==> config.mk <==
export PLATFORM = asap7
export DESIGN_NAME = bubble_sort_ctrl_flat
export DESIGN_NICKNAME = d
export VERILOG_FILES = /design/src/rtl/bubble_sort_ctrl_if.sv /design/src/rtl/bubble_sort_ctrl.sv /design/src/flat_wrapper.sv
export SDC_FILE = /design/constraint.sdc
export NUM_CORES = 1
export LEC_CHECK = 0
export BUFFER_PORTS_ARGS = -buffer_cell BUFx2_ASAP7_75t_R
export CAP_MARGIN = 20
export CORE_MARGIN = 1.5
export CORE_UTILIZATION = 40
export CORNER = BC
export CTS_BUF_LIST = BUFx8_ASAP7_75t_R BUFx16f_ASAP7_75t_R
export DETAILED_ROUTE_END_ITERATION = 12
export PLACE_DENSITY = 0.62
export SLEW_MARGIN = 30
export SYNTH_ARGS = -nofsm -noshare
export SYNTH_HDL_FRONTEND = slang
export SYNTH_SLANG_ARGS = --single-unit
==> constraint.sdc <==
# times in ps, capacitances in fF
create_clock -name clk -period 390 [get_ports clk]
set_input_delay 58.5 -clock clk [delete_from_list [all_inputs] [get_ports clk]]
set_output_delay 58.5 -clock clk [all_outputs]
set_load 1 [all_outputs]
==> src/rtl/bubble_sort_ctrl_if.sv <==
// Producer/consumer valid-ready stream bundle for bubble_sort_ctrl.
// slave is the sorter's view; master is the producer/consumer side.
interface bubble_sort_ctrl_if #(
  parameter int unsigned WIDTH = 4
);
  logic             in_valid;
  logic             in_ready;
  logic [WIDTH-1:0] in_data;
  logic             out_valid;
  logic             out_ready;
  logic [WIDTH-1:0] out_data;
  logic             out_last;

  modport master (
    output in_valid, in_data, out_ready,
    input  in_ready, out_valid, out_data, out_last
  );

  modport slave (
    input  in_valid, in_data, out_ready,
    output in_ready, out_valid, out_data, out_last
  );
endinterface

==> src/rtl/bubble_sort_ctrl.sv <==
// Batch sorter: loads DEPTH words, bubble-sorts them one compare-exchange per clock with
// early termination, then streams them out ascending.
module bubble_sort_ctrl #(
  parameter int unsigned WIDTH = 4,
  parameter int unsigned DEPTH = 8
) (
  input  logic                     clk,
  input  logic                     rst_n,
  bubble_sort_ctrl_if.slave        bus,
  output logic                     busy_o,
  output logic [$clog2(DEPTH):0]   pass_cnt_o
);
  localparam int unsigned PtrW = $clog2(DEPTH);
  localparam int unsigned CntW = PtrW + 1;

  typedef enum logic [1:0] {StLoad, StSort, StDrain} state_e;

  state_e              state_q;
  logic [WIDTH-1:0]    mem_q [DEPTH];
  logic [PtrW-1:0]     wr_ptr_q, rd_ptr_q, idx_q, limit_q;
  logic                swapped_q;
  logic [CntW-1:0]     pass_cnt_q;
  logic                in_ready_q, out_valid_q, out_last_q, busy_q;
  logic [WIDTH-1:0]    out_data_q;

  logic [WIDTH-1:0]    cmp_a, cmp_b;
  logic                do_swap, any_swap, last_pair;

  always_comb begin
    cmp_a     = mem_q[idx_q];
    cmp_b     = mem_q[idx_q + 1'b1];
    // Strict compare keeps equal words in place, so the sort is stable.
    do_swap   = cmp_a > cmp_b;
    any_swap  = swapped_q | do_swap;
    last_pair = (idx_q == limit_q - 1'b1);
  end

  always_ff @(posedge clk or negedge rst_n) begin
    if (!rst_n) begin
      state_q     <= StLoad;
      for (int i = 0; i < int'(DEPTH); i++) mem_q[i] <= '0;
      wr_ptr_q    <= '0;
      rd_ptr_q    <= '0;
      idx_q       <= '0;
      limit_q     <= '0;
      swapped_q   <= 1'b0;
      pass_cnt_q  <= '0;
      in_ready_q  <= 1'b1;
      out_valid_q <= 1'b0;
      out_last_q  <= 1'b0;
      out_data_q  <= '0;
      busy_q      <= 1'b0;
    end else begin
      unique case (state_q)
        StLoad: begin
          if (bus.in_valid && in_ready_q) begin
            mem_q[wr_ptr_q] <= bus.in_data;
            if (wr_ptr_q == PtrW'(DEPTH - 1)) begin
              wr_ptr_q   <= '0;
              state_q    <= StSort;
              in_ready_q <= 1'b0;
              busy_q     <= 1'b1;
              idx_q      <= '0;
              limit_q    <= PtrW'(DEPTH - 1);
              swapped_q  <= 1'b0;
              pass_cnt_q <= CntW'(1);
            end else begin
              wr_ptr_q <= wr_ptr_q + 1'b1;
            end
          end
        end

        StSort: begin
          if (do_swap) begin
            mem_q[idx_q]        <= cmp_b;
            mem_q[idx_q + 1'b1] <= cmp_a;
          end
          if (!last_pair) begin
            idx_q     <= idx_q + 1'b1;
            swapped_q <= any_swap;
          end else if (any_swap && limit_q > PtrW'(1)) begin
            limit_q    <= limit_q - 1'b1;
            idx_q      <= '0;
            swapped_q  <= 1'b0;
            pass_cnt_q <= pass_cnt_q + 1'b1;
          end else begin
            state_q     <= StDrain;
            busy_q      <= 1'b0;
            rd_ptr_q    <= '0;
            out_valid_q <= 1'b1;
            out_last_q  <= 1'b0;
            // Word 0 may be swapped on this very cycle when the last pass is pair 0/1.
            out_data_q  <= (do_swap && idx_q == '0) ? cmp_b : mem_q[0];
          end
        end

        StDrain: begin
          if (bus.out_ready) begin
            if (rd_ptr_q == PtrW'(DEPTH - 1)) begin
              rd_ptr_q    <= '0;
              out_valid_q <= 1'b0;
              out_last_q  <= 1'b0;
              in_ready_q  <= 1'b1;
              state_q     <= StLoad;
            end else begin
              rd_ptr_q   <= rd_ptr_q + 1'b1;
              out_data_q <= mem_q[rd_ptr_q + 1'b1];
              out_last_q <= (rd_ptr_q + 1'b1 == PtrW'(DEPTH - 1));
            end
          end
        end

        default: state_q <= StLoad;
      endcase
    end
  end

  assign bus.in_ready  = in_ready_q;
  assign bus.out_valid = out_valid_q;
  assign bus.out_data  = out_data_q;
  assign bus.out_last  = out_last_q;
  assign busy_o        = busy_q;
  assign pass_cnt_o    = pass_cnt_q;
endmodule
==> src/flat_wrapper.sv <==
// flat-port wrapper written by rule: the top's interface ports become plain ports
module bubble_sort_ctrl_flat 
#(
  parameter int unsigned WIDTH = 4,
  parameter int unsigned DEPTH = 8
)
  (clk, rst_n, busy_o, pass_cnt_o, bus_in_valid, bus_in_data, bus_out_ready, bus_in_ready, bus_out_valid, bus_out_data, bus_out_last);
  bubble_sort_ctrl_if #(.WIDTH(WIDTH)) bus_i ();
  input  logic clk;
  input  logic rst_n;
  output logic busy_o;
  output logic [$clog2(DEPTH):0] pass_cnt_o;
  input wire logic [$bits(bus_i.in_valid)-1:0] bus_in_valid;
  input wire logic [$bits(bus_i.in_data)-1:0] bus_in_data;
  input wire logic [$bits(bus_i.out_ready)-1:0] bus_out_ready;
  output wire logic [$bits(bus_i.in_ready)-1:0] bus_in_ready;
  output wire logic [$bits(bus_i.out_valid)-1:0] bus_out_valid;
  output wire logic [$bits(bus_i.out_data)-1:0] bus_out_data;
  output wire logic [$bits(bus_i.out_last)-1:0] bus_out_last;
  assign bus_i.in_valid = bus_in_valid;
  assign bus_i.in_data = bus_in_data;
  assign bus_i.out_ready = bus_out_ready;
  assign bus_in_ready = bus_i.in_ready;
  assign bus_out_valid = bus_i.out_valid;
  assign bus_out_data = bus_i.out_data;
  assign bus_out_last = bus_i.out_last;
  bubble_sort_ctrl #(.WIDTH(WIDTH), .DEPTH(DEPTH)) u_core (.clk(clk), .rst_n(rst_n), .bus(bus_i), .busy_o(busy_o), .pass_cnt_o(pass_cnt_o));
endmodule
### Word-level counts from Yosys, hierarchy flattened

Cells that the tools add are included.
Widths: inputs -> output; s select.

| storage, ports and cells | value |
|---|---|
| register bits | 59 |
| latch bits | 0 |
| RAM bits | 0 |
| ROM bits | 0 |
| word-level logic and storage cells | 152 |
| memories kept | 0 |

| operators by class | value |
|---|---|
| add/sub/neg operators | 5 |
| multiply operators | 0 |
| div/mod/pow operators | 0 |
| order comparisons | 9 |
| equal/unequal tests | 16 |
| shift-type cells | 0 |
| mux-type cells | 76 |
| bitwise operators | 5 |
| reductions and logical operators | 21 |

Operators with widths:

| kind | count |
|---|---|
| $bwmux 32 | 3 |
| $mux 4 | 18 |
| $mux 32 | 2 |
| $pmux 32 s2 | 1 |
| $mux 3 | 13 |
| $bmux 4 s3 | 3 |
| $demux 4 s3 | 3 |
| $reduce_and 5->1 | 5 |
| $pmux 3 s2 | 3 |
| $ge 4x4->1 const B | 4 |
| $mux 1 | 16 |
| $not 3->4 | 4 |
| $pmux 4 s2 | 2 |
| $lt 4x1->1 const B | 3 |
| $mux 2 | 6 |
| $ne 2x1->1 const B | 6 |
| $pmux 1 s2 | 5 |
| $add 3x1->3 const B | 3 |
| $eq 3x3->1 const B | 3 |
| $reduce_and 4->1 | 2 |
| $logic_and 1x1->1 | 6 |
| $ne 2x2->1 const B | 3 |
| $pmux 2 s3 | 1 |
| $reduce_and 6->1 | 1 |
| 14 further kinds | 16 |

### Longest topological paths before layout

Gate-level depths: netlist of run 1.

| logic depth | value |
|---|---|
| word-level depth | 11 |
| mapped depth | 14 |

### Worst setup path before layout of run 1

Ideal clock, no wire load.

| timing | value |
|---|---|
| path kind | register to register |
| from | register u_core.idx_q[0] |
| to | register u_core.out_data_q[1] (netlist: u_core.bus.out_data[1]) |
| library setup time | 14.8 ps |
| data arrival time | 291.0 ps |
| data required time | 375.2 ps |
| setup slack | 84.2 ps |
| stages on the path, launching flop included | 13 |
| cell sequence | DFFASRHQNx1 BUFx6f BUFx12f NAND2x1 OA211x2 OR3x1 AO221x1 MAJx2 OA211x2 AO221x1 BUFx6f NAND2x1 AO32x2 |

| on the way | value |
|---|---|
| cells in the longest elaborated chain, start to end | 11 |
| elaborated cells between the ends (all ways) | 22 |
| classes of those cells | 1 x add/sub; 1 x order compare; 3 x eq/ne; 10 x mux; 3 x bitwise; 4 x reduce/logical |

RTL lines:

| item | line | text |
|---|---|---|
| from (decl) | bubble_sort_ctrl.sv:20 | `logic [PtrW-1:0] wr_ptr_q, rd_ptr_q, idx_q, limit_q;` |
| from (signal assigned) | bubble_sort_ctrl.sv:79 | `idx_q <= idx_q + 1'b1;` |
| $add 3x1->3 | bubble_sort_ctrl.sv:31 | `cmp_b = mem_q[idx_q + 1'b1];` |
| $not 3->4 (not written as such) | bubble_sort_ctrl.sv:31 |  |
| $bmux 4 s3 | bubble_sort_ctrl.sv:31 |  |
| $mux 4 (not written as such) (2 in series) | bubble_sort_ctrl.sv:31 |  |
| $gt 4x4->1 | bubble_sort_ctrl.sv:33 | `do_swap = cmp_a > cmp_b;` |
| $logic_and 1x1->1 | bubble_sort_ctrl.sv:93 | `out_data_q <= (do_swap && idx_q == '0) ? cmp_b : mem_q[0];` |
| $mux 4 | bubble_sort_ctrl.sv:93 |  |
| $mux 4 | bubble_sort_ctrl.sv:81 | `end else if (any_swap && limit_q > PtrW'(1)) begin` |
| $mux 4 | bubble_sort_ctrl.sv:78 | `if (!last_pair) begin` |
| $pmux 4 s2 | bubble_sort_ctrl.sv:54 | `unique case (state_q)` |
| to (signal assigned) | bubble_sort_ctrl.sv:93 |  |
| to (signal assigned) | bubble_sort_ctrl.sv:107 | `out_data_q <= mem_q[rd_ptr_q + 1'b1];` |
| to (decl) | bubble_sort_ctrl.sv:24 | `logic [WIDTH-1:0] out_data_q;` |

Parallel ways exist; a longest one is shown, timed or not. The select of a mux whose other input is x is not followed.
A chain may end at the register's enable or synchronous reset.

### Worst setup path after layout of run 1

| timing | value |
|---|---|
| from | register u_core.idx_q[1] |
| to | register u_core.mem_q[0] (netlist name) |

| on the way | value |
|---|---|
| cells in the longest elaborated chain, start to end | 9 |
| elaborated cells between the ends (all ways) | 26 |
| classes of those cells | 1 x add/sub; 5 x order compare; 1 x eq/ne; 14 x mux; 2 x bitwise; 3 x reduce/logical |

RTL lines:

| item | line | text |
|---|---|---|
| branches (longest 9 deep; another with $gt 4x4->1) | - |  |
| to (signal, indexed assignment) | bubble_sort_ctrl.sv:57 | `mem_q[wr_ptr_q] <= bus.in_data;` |
| to (signal, indexed assignment) | bubble_sort_ctrl.sv:75 | `mem_q[idx_q] <= cmp_b;` |
| to (signal, indexed assignment) | bubble_sort_ctrl.sv:76 | `mem_q[idx_q + 1'b1] <= cmp_a;` |
| to (decl) | bubble_sort_ctrl.sv:19 | `logic [WIDTH-1:0] mem_q [DEPTH];` |

Several ways; the timed one is not identified. The select of a mux whose other input is x is not followed.

==> impl_metrics.ini, run 1 <==
[setup_path]
crit_type = flip-flop to flip-flop
path_cells = INVx2, OA211x2, AO21x1, OA21x2, AO32x1, OAI21x1, AO21x1, BUFx3, OA21x2, OA22x2
cp.required_ps = 417
endpoint_kind = flip-flop
startpoint_type_of_the_worst_setup_path = flip-flop
worst_ep_arrival_time_ps = 397
max_stage_delay_ps = 71
cp_num_buf_inv = 2
cp_slowest_cell = DFFASRHQNx1_ASAP7_75t_R
critical-path-top-delay-family = compound AO/OA/AOI/OAI gates
crit_path_max_fanout = 23

[clock_network]
cts_repair_resize_count = 0
clk_transition_reported_paths_ps = 12
cts_tree = done
cts_setup_buffers = 0
numCtsBuffers = 9
holdBufCountCts = 0
ctsHtreeMaxLevel = 3
clkSinkCount = 59
ctsRootBufferMaster = BUFx8_ASAP7_75t_R
cts_buffer_depth = 2
clock_latency_ps = 41

[timing]
rsz0062_at_grt = false
timing.slew.headroom = 0.454
slew_violations = 0
transition_time_of_the_tightest_slew_check_pin_ps = 175
finClkSkew_ps = 2.68
setup_viol_count_final = 0
finalHoldViolCount = 0
fin_hold_ws_ps = 36.8
maxClockFrequency_mhz = 2700
finalCriticalPeriod_ps = 370
finalSetupTns_ps = 0
period_share = 0.950

[route]
routed_via_density = 8.29
drt.antenna.violating_nets = 0
route.detailed.drc = 0
detailedRoute.firstPassIterationCount = 4
route.vias.total = 6286
postRouteWirelength_um = 2000
post_drt_wl_per_cell_um = 2.64
detail_route.iter0.violations = 197

[layout]
layoutNonFillerInstCount = 758
syn2layout_area_growth_pct = 7.06
nNetsFinal = 661
ff_latch_area_sq_um = 22.4
diodes = 0
ratio_of_cells_with_drive_above_1_in_the_final_layout = 0.243
filler_cell_count = 926
multi_input_comb_area_sq_um = 45.0

[yosys]
syn_inst = 607
seq_area_frac_synth = 0.299
synth.cell_area_sq_um = 74.7
synth.distinct_cells = 42
syn-mean-instance-area_sq_um = 0.123
yosys_warnings = 1
synth_seq_cells = 59

[flow_run]
cap_viol_max_count = 0

[floorplan]
chipWidth_um = 16.7
placeableCoreArea_sq_um = 184
dieArea_sq_um = 278
initial_utilization = 0.407
die_h_um = 16.7
placementRows = 50
ioPinCount = 20

[global_routing]
grt_pass1_vias = 5233
track_usage = 0.0854
grt_first_pass_wirelength_um = 2990
overflow = 0
grt_start_max_net_pins = 45

[placed_design]
final_hpwl_from_detailed_placement_um = 1500
dp_cells = 742
globalplace.congestion = 0.630
io_buffers = 19

[hold_path]
worst_hold_path_class = input pin to flip-flop

[power]
power.ir.vdd_worst_mv = 4.33
power.leakage_nw = 44.5
powerDensity_nw_per_um2 = 24000

[status]
outcome = completed
==> cell usage in the layout (no fill, tap or decap), types with 7 or more instances in the layout <==
cell,instances
DFFASRHQNx1_ASAP7_75t_R,59
TIEHIx1_ASAP7_75t_R,59
OA21x2_ASAP7_75t_R,23
AOI21x1_ASAP7_75t_R,25
NAND2x1_ASAP7_75t_R,79
BUFx3_ASAP7_75t_R,7
OR3x1_ASAP7_75t_R,38
NOR2x1_ASAP7_75t_R,13
BUFx8_ASAP7_75t_R,9
OAI22x1_ASAP7_75t_R,9
OAI21x1_ASAP7_75t_R,20
BUFx2_ASAP7_75t_R,19
AOI22x1_ASAP7_75t_R,14
AO21x1_ASAP7_75t_R,45
OA211x2_ASAP7_75t_R,50
AND3x1_ASAP7_75t_R,35
AO22x1_ASAP7_75t_R,7
AO32x1_ASAP7_75t_R,17
AND2x2_ASAP7_75t_R,18
INVx1_ASAP7_75t_R,62
==> cell usage after synthesis (all sizes together) <==
| master | number | area share |
|---|---|---|
| NAND2 | 80 | 0.094 |
| INV | 63 | 0.037 |
| DFFASRHQN | 59 | 0.30 |
| BUF | 51 | 0.061 |
| OA211 | 50 | 0.078 |
| AO21 | 46 | 0.054 |
| OR3 | 39 | 0.046 |
| AND3 | 35 | 0.041 |
| AOI21 | 25 | 0.039 |
| OA21 | 23 | 0.031 |
| AO32 | 20 | 0.032 |
| OAI21 | 20 | 0.031 |
| AND2 | 18 | 0.021 |
| AOI22 | 14 | 0.027 |
| NOR2 | 14 | 0.017 |
| AO22 | 9 | 0.016 |
| OAI22 | 9 | 0.018 |
| OR2 | 5 | 0.0059 |
| AND4 | 4 | 0.0055 |
| AO221 | 4 | 0.0078 |
| XNOR2 | 4 | 0.0086 |
| MAJ | 3 | 0.0053 |
| AOI211 | 2 | 0.0047 |
| OR4 | 2 | 0.0027 |
| AND5 | 1 | 0.0016 |
| AO31 | 1 | 0.0031 |
| AOI221 | 1 | 0.0027 |
| NOR3 | 1 | 0.0021 |
| OA22 | 1 | 0.0020 |
| OR5 | 1 | 0.0016 |
| TIEHI | 1 | 0.00059 |
| XOR2 | 1 | 0.0021 |
==> worst register-to-register path: stages, from the launching register on <==
cell and delay [ps]:
DFFASRHQNx1_ASAP7_75t_R 71, INVx2_ASAP7_75t_R 38, OA211x2_ASAP7_75t_R 44, AO21x1_ASAP7_75t_R 19, OA21x2_ASAP7_75t_R 27, AO32x1_ASAP7_75t_R 31
OAI21x1_ASAP7_75t_R 24, AO21x1_ASAP7_75t_R 22, BUFx3_ASAP7_75t_R 31, OA21x2_ASAP7_75t_R 31, OA22x2_ASAP7_75t_R 19
==> stage by stage <==
step	setup slack, ps	power [mW]	cell area, sq um	utilization
finish	19.6	1.92	80.0	0.435
global route	10.4	1.98	80.0	0.435
CTS	27.5	1.91	80.0	0.435
detailed placement	28.8	1.69	77.9	0.424
global placement	34.3	1.69	77.9	0.424
floorplan	84.2	1.58	77.2	-
==> logic make-up (layout without fill, tap and decap cells) <==
kind of cell / count (synthesis) / in the layout / share of synthesized area
AO/OA/AOI/OAI: 225 / 225 / 0.347
XOR/XNOR: 5 / 5 / 0.0107
adder cells (fa/ha/maj): 3 / 3 / 0.00527
buffers and inverters: 114 / 107 / 0.0982
flip-flops: 59 / 59 / 0.299
other: 1 / 59 / 0.000585
AND/OR/NAND/NOR: 200 / 200 / 0.239
==> path summary, 6_finish.rpt <==
path	slack (ps)	cells past startpoint	end	start
max reg2reg	20	10	u_core.mem_q[0]	u_core.idx_q[1]
max	20	10	u_core.mem_q[0]	u_core.idx_q[1]
min reg2reg	41	1	u_core.mem_q[29]	u_core.mem_q[29]
max in group asynchronous	279	1	u_core.bus.in_ready	rst_n
min in group asynchronous	41	1	u_core.mem_q[20]	rst_n
min	37	3	u_core.state_q[1]	bus_out_ready
==> final cells by class <==
class                   instances  area share
multi-input cells             433       0.562
flip-flops and latches         59       0.280
well taps                     100      0.0365
inverters                      63      0.0346
tie cells                      59      0.0323
repair buffers                 28      0.0286
clock buffers                   9      0.0197
clock inverters                 7     0.00656
==> where the power goes <==
group | internal [mW] | switching [mW]
logic | 0.546 | 0.631
clock network | 0.113 | 0.101
registers | 0.366 | 0.165
==> state kept, by name, indices dropped and copies added (netlist names) <==
signal / flops
u_core.pass_cnt_o: 4
u_core.bus.out_data: 4
u_core.idx_q: 3
u_core.wr_ptr_q: 3
u_core.mem_q: 32
u_core.busy_o: 1
u_core.bus.out_last: 1
u_core.bus.in_ready: 1
u_core.limit_q: 3
u_core.swapped_q: 1
u_core.state_q: 2
u_core.rd_ptr_q: 3
u_core.bus.out_valid: 1
==> layer usage <==
metal	share of wire	wire [um]	global-route usage
M2	0.37	745	0.205
M3	0.49	974	0.167
M4	0.12	238	0.0230
M5	0.020	39	0.0192
M6	0	0	0
M7	0	0	0
No activity file was read; power rests on OpenSTA's default activity.
==> run 2, diff against run 1 <==
--- a/config.mk
+++ b/config.mk
@@ -7,6 +7,7 @@
 export LEC_CHECK = 0
 export BUFFER_PORTS_ARGS = -buffer_cell BUFx2_ASAP7_75t_R
 export CAP_MARGIN = 20
+export CORE_ASPECT_RATIO = 0.5
 export CORE_MARGIN = 1.5
 export CORE_UTILIZATION = 40
 export CORNER = BC
==> impl_metrics.ini, run 2 (synthesized netlist as in run 1, its figures left out) <==
[status]
outcome = completed

[layout]
ratio_of_cells_with_drive_above_1_in_the_final_layout = 0.244
layout_common_cells = NAND2x1_ASAP7_75t_R (79), INVx1_ASAP7_75t_R (63), DFFASRHQNx1_ASAP7_75t_R (59), TIEHIx1_ASAP7_75t_R (59), OA211x2_ASAP7_75t_R (50)
largest-register = u_core.mem_q
final_common_cell = NAND2x1_ASAP7_75t_R
largest_register_ffs = 32
nNetsFinal = 663
syn2layout_area_growth_pct = 6.24
diodes = 0

[timing]
finalCriticalPeriod_ps = 360
rsz0062_at_grt = false
finalHoldViolCount = 0
timing.slew.headroom = 0.513
transition_time_of_the_tightest_slew_check_pin_ps = 156
setup_viol_count_final = 0
finClkSkew_ps = 2.83
finalSetupTns_ps = 0
period_share = 0.923
maxClockFrequency_mhz = 2780
slew_violations = 0

[clock_network]
cts_repair_resize_count = 0
clkSinkCount = 59
holdBufCountCts = 0
numCtsBuffers = 9
cts_tree = done
ctsRootBufferMaster = BUFx8_ASAP7_75t_R
clock_latency_ps = 41
cts_buffer_depth = 2
cts_setup_buffers = 0
clk_transition_reported_paths_ps = 13
ctsHtreeMaxLevel = 3

[floorplan]
placementRows = 35
die_h_um = 12.7
initial_utilization = 0.410
chipWidth_um = 22.3
dieArea_sq_um = 283
ioPinCount = 20
placeableCoreArea_sq_um = 182

[placed_design]
globalplace.congestion = 0.637
final_hpwl_from_detailed_placement_um = 1500
io_buffers = 19

[setup_path]
startpoint_type_of_the_worst_setup_path = flip-flop
crit_path_max_fanout = 39
worst_ep_arrival_time_ps = 387
cp.required_ps = 417
crit_type = flip-flop to flip-flop
timing.reg2reg.worst_path_depth = 9
endpoint_kind = flip-flop

[flow_run]
cap_viol_max_count = 0

[global_routing]
grt_start_max_net_pins = 43
track_usage = 0.0836
grt_first_pass_wirelength_um = 2970
overflow = 0
layer_with_the_highest_usage_after_global_routing = M2
grt_pass1_vias = 5157
groute.layer.m4.usage = 0.0291
m2_usage = 0.214
use_m3 = 0.151

[route]
post_drt_wl_per_cell_um = 2.74
routed_via_density = 8.49
detailroute.wirelength.m4_um = 297
drt.antenna.violating_nets = 0
m2Wirelength_um = 790
m3_wire_length_um = 889
route.detailed.drc = 0
route.vias.total = 6196
detail_route.iter0.violations = 189
postRouteWirelength_um = 2000
detailedRoute.firstPassIterationCount = 4

[power]
power.leakage_nw = 44.9
totalPowerFinal_mw = 1.94
power.ir.vdd_worst_mv = 4.97
powerDensity_nw_per_um2 = 24400

[hold_path]
worst_hold_path_class = input pin to flip-flop
holdPathStages = 3
## run 2: changes by cell type in the layout (fill, tap and decap cells not counted)
cell and change:
BUFx6f_ASAP7_75t_R +1, INVx2_ASAP7_75t_R +1, INVx1_ASAP7_75t_R +1, INVx3_ASAP7_75t_R -1, BUFx8_ASAP7_75t_R +1, INVx4_ASAP7_75t_R -2, BUFx3_ASAP7_75t_R +1
## run 2: critical path, cell delays in order (launching register included)
cell and delay [ps]:
DFFASRHQNx1_ASAP7_75t_R 63, BUFx6f_ASAP7_75t_R 28, OA211x2_ASAP7_75t_R 39, OR3x1_ASAP7_75t_R 23
AO22x2_ASAP7_75t_R 23, MAJx2_ASAP7_75t_R 22, OA211x2_ASAP7_75t_R 30, AO221x1_ASAP7_75t_R 43
NAND2x1_ASAP7_75t_R 26, AO32x2_ASAP7_75t_R 26
## run 2: worst paths after layout
| check | from | endpoint | slack [ps] |
|---|---|---|---|
| setup / recovery | u_core.idx_q[0] | u_core.bus.out_data[1] | 30 |
| hold / removal | bus_out_ready | u_core.state_q[1] | 35 |
| setup reg to reg | u_core.idx_q[0] | u_core.bus.out_data[1] | 30 |
| hold reg to reg | u_core.mem_q[29] | u_core.mem_q[29] | 41 |
| max in group asynchronous | rst_n | u_core.mem_q[13] | 273 |
| min in group asynchronous | rst_n | u_core.rd_ptr_q[1] | 42 |
## run 2: final cells by class
cell class | count | area, sq um
clock buffers | 10 | 1.75
flip-flops and latches | 59 | 22.4
inverters | 63 | 2.77
multi-input cells | 433 | 45.0
clock inverters | 6 | 0.379
tie cells | 59 | 2.58
well taps | 70 | 2.04
repair buffers | 30 | 2.52
fillers | 938 | 103
## run 2: per-stage QoR
| stage | setup slack [ps] | hold slack [ps] | instances | cell area, sq um | util |
|---|---|---|---|---|---|
| floorplan | 84.2 | 32.7 | 665 | 77.2 | - |
| global placement | 47.0 | 39.6 | 714 | 77.2 | 0.424 |
| detailed placement | 43.4 | 40.5 | 714 | 77.2 | 0.424 |
| CTS | 41.1 | 35.7 | 730 | 79.4 | 0.436 |
| global route | 25.6 | 35.2 | 730 | 79.4 | 0.436 |
| finish | 30.0 | 35.5 | 730 | 79.4 | 0.436 |
## run 2: per-layer routing
layer | up-vias | part of all wire
M2 | 3459 | 0.39
M5 | 0 | 0.013
M4 | 33 | 0.15
M1 | 2203 | -
M6 | 0 | 0
M7 | - | 0
M3 | 501 | 0.44
## run 2: power by group
| group | leakage [nW] | switching (mW) | internal, mW | total [mW] |
|---|---|---|---|---|
| combinational | 36.2 | 0.637 | 0.549 | 1.19 |
| clock | 1.75 | 0.0969 | 0.121 | 0.218 |
| sequential | 6.96 | 0.165 | 0.366 | 0.531 |
| total | 44.9 | 0.899 | 1.04 | 1.94 |
==> run 3, diff against run 2 <==
--- a/config.mk
+++ b/config.mk
@@ -14,6 +14,7 @@
 export CTS_BUF_LIST = BUFx8_ASAP7_75t_R BUFx16f_ASAP7_75t_R
 export DETAILED_ROUTE_END_ITERATION = 12
 export PLACE_DENSITY = 0.62
+export REMOVE_ABC_BUFFERS = 1
 export SLEW_MARGIN = 30
 export SYNTH_ARGS = -nofsm -noshare
 export SYNTH_HDL_FRONTEND = slang
==> impl_metrics.ini, run 3 (synthesized netlist as in run 1, its figures left out) <==
[setup_path]
worst_ep_arrival_time_ps = 394
endpoint_kind = flip-flop
cp_num_buf_inv = 2
endpoint = u_core.mem_q[0]
critical-path-top-delay-family = compound AO/OA/AOI/OAI gates
crit_type = flip-flop to flip-flop
cp.required_ps = 416
crit_path_max_fanout = 38
crit_path_start = u_core.idx_q[1]
r2r-start = u_core.idx_q[1]
reg2reg_slack_ps = 23
reg2reg_to = u_core.mem_q[0]
timing.reg2reg.worst_path_depth = 10
critical_path_cell_count = 10
cp_slowest_cell = DFFASRHQNx1_ASAP7_75t_R
path_cells = INVx2, OA211x2, OR3x1, AO221x1, MAJx2, OAI21x1, AO21x1, BUFx6f, OA21x2, OA22x2
max_stage_delay_ps = 62
startpoint_type_of_the_worst_setup_path = flip-flop

[placed_design]
io_buffers = 19
globalplace.congestion = 0.670
dpl_cell_area_sq_um = 77.2
final_hpwl_from_detailed_placement_um = 1490
dp_cells = 714

[clock_network]
clk_transition_reported_paths_ps = 12
ctsRootBufferMaster = BUFx8_ASAP7_75t_R
cts_repair_resize_count = 0
cts_tree = done
cts_setup_buffers = 0
clkSinkCount = 59
clock_latency_ps = 41
cts_buffer_depth = 2
ctsHtreeMaxLevel = 3
numCtsBuffers = 9
holdBufCountCts = 0

[timing]
transition_time_of_the_tightest_slew_check_pin_ps = 113
setup_viol_count_final = 0
maxClockFrequency_mhz = 2720
rsz0062_at_grt = false
fin_hold_ws_ps = 17.2
finalCriticalPeriod_ps = 367
timing.slew.headroom = 0.646
period_share = 0.942
finClkSkew_ps = 2.72
finalHoldViolCount = 0
slew_violations = 0

[global_routing]
grt_first_pass_wirelength_um = 2990
grt_start_max_net_pins = 60
track_usage = 0.0837
overflow = 0
grt_pass1_vias = 5205

[layout]
layout.cell_area.non_filler_sq_um = 79.8
largest_register_ffs = 32
final_common_cell = NAND2x1_ASAP7_75t_R
layout_common_cells = NAND2x1_ASAP7_75t_R (79), INVx1_ASAP7_75t_R (63), DFFASRHQNx1_ASAP7_75t_R (59), TIEHIx1_ASAP7_75t_R (59), OA211x2_ASAP7_75t_R (50)
nNetsFinal = 665
largest-register = u_core.mem_q
syn2layout_area_growth_pct = 6.83
layoutNonFillerInstCount = 731
diodes = 0
ratio_of_cells_with_drive_above_1_in_the_final_layout = 0.245

[route]
m2Wirelength_um = 780
route.detailed.drc = 0
detailedRoute.firstPassIterationCount = 5
post_drt_wl_per_cell_um = 2.73
routed_via_density = 8.50
m3_wire_length_um = 884
drt.antenna.violating_nets = 0
detailroute.wirelength.m4_um = 291
route.vias.total = 6217
detail_route.iter0.violations = 163
postRouteWirelength_um = 1990

[floorplan]
initial_utilization = 0.410
chipWidth_um = 22.3
placeableCoreArea_sq_um = 182
placementRows = 35
dieArea_sq_um = 283
die_h_um = 12.7
ioPinCount = 20

[hold_path]
worst_hold_path_class = input pin to asynchronous set/reset pin

[power]
power.leakage_nw = 45.3
powerDensity_nw_per_um2 = 24100
power.ir.vdd_worst_mv = 4.98
totalPowerFinal_mw = 1.92

[status]
outcome = completed

[flow_run]
cap_viol_max_count = 0
run 3: cell count changes in the layout (fill, tap and decap cells not counted):
cell	before	now
BUFx16f_ASAP7_75t_R	0	2
BUFx3_ASAP7_75t_R	8	9
BUFx6f_ASAP7_75t_R	3	2
BUFx8_ASAP7_75t_R	10	9
INVx2_ASAP7_75t_R	4	3
INVx4_ASAP7_75t_R	1	2
run 3: area by class of cell:
| type | count | area (sq um) |
|---|---|---|
| fill | 937 | 102 |
| multi-input combinational | 433 | 45.0 |
| clock buffer | 9 | 1.57 |
| clock inverter | 6 | 0.408 |
| inverter | 63 | 2.77 |
| timing repair buffer | 32 | 3.11 |
| tie | 59 | 2.58 |
| tap | 70 | 2.04 |
| sequential | 59 | 22.4 |
run 3: worst register-to-register path, delay by kind of cell, from the launching register on:
family / cells / stage delay, ps
fa+ha+maj: 1 / 24
buf+inv: 2 / 51
compound gates: 6 / 188
flops: 1 / 62
simple gates: 1 / 28
run 3: layer usage:
metal | track usage | vias to the layer above
M1 | - | 2206
M2 | 0.214 | 3422
M3 | 0.155 | 540
M4 | 0.0249 | 41
M5 | 0.0139 | 6
M6 | 0 | 2
M7 | 0 | -
run 3: worst min-delay path by stage:
stage | cells after the start | slack (ps) | endpoint | startpoint
6_report | 1 | 17 | u_core.rd_ptr_q[1] | rst_n
3_3_place_gp | 1 | 40 | u_core.mem_q[29] | u_core.mem_q[29]
2_1_floorplan | 0 | 33 | u_core.bus.in_ready | rst_n
4_1_cts | 3 | 36 | u_core.state_q[1] | bus_out_ready
5_1_grt | 1 | 18 | u_core.bus.out_data[3] | rst_n
3_5_place_dp | 1 | 40 | u_core.mem_q[29] | u_core.mem_q[29]
run 3: metrics by stage:
stage	worst slack, ps	setup TNS, ps	utilization
global placement	46.0	0	0.424
detailed placement	40.6	0	0.424
finish	22.6	0	0.438
global route	22.1	0	0.438
CTS	38.5	0	0.435
floorplan	-172	-6950	-
run 3: report_power, final:
group          switching, mW  internal, mW
logic                  0.631         0.552
registers              0.165         0.366
clock network         0.0967         0.110
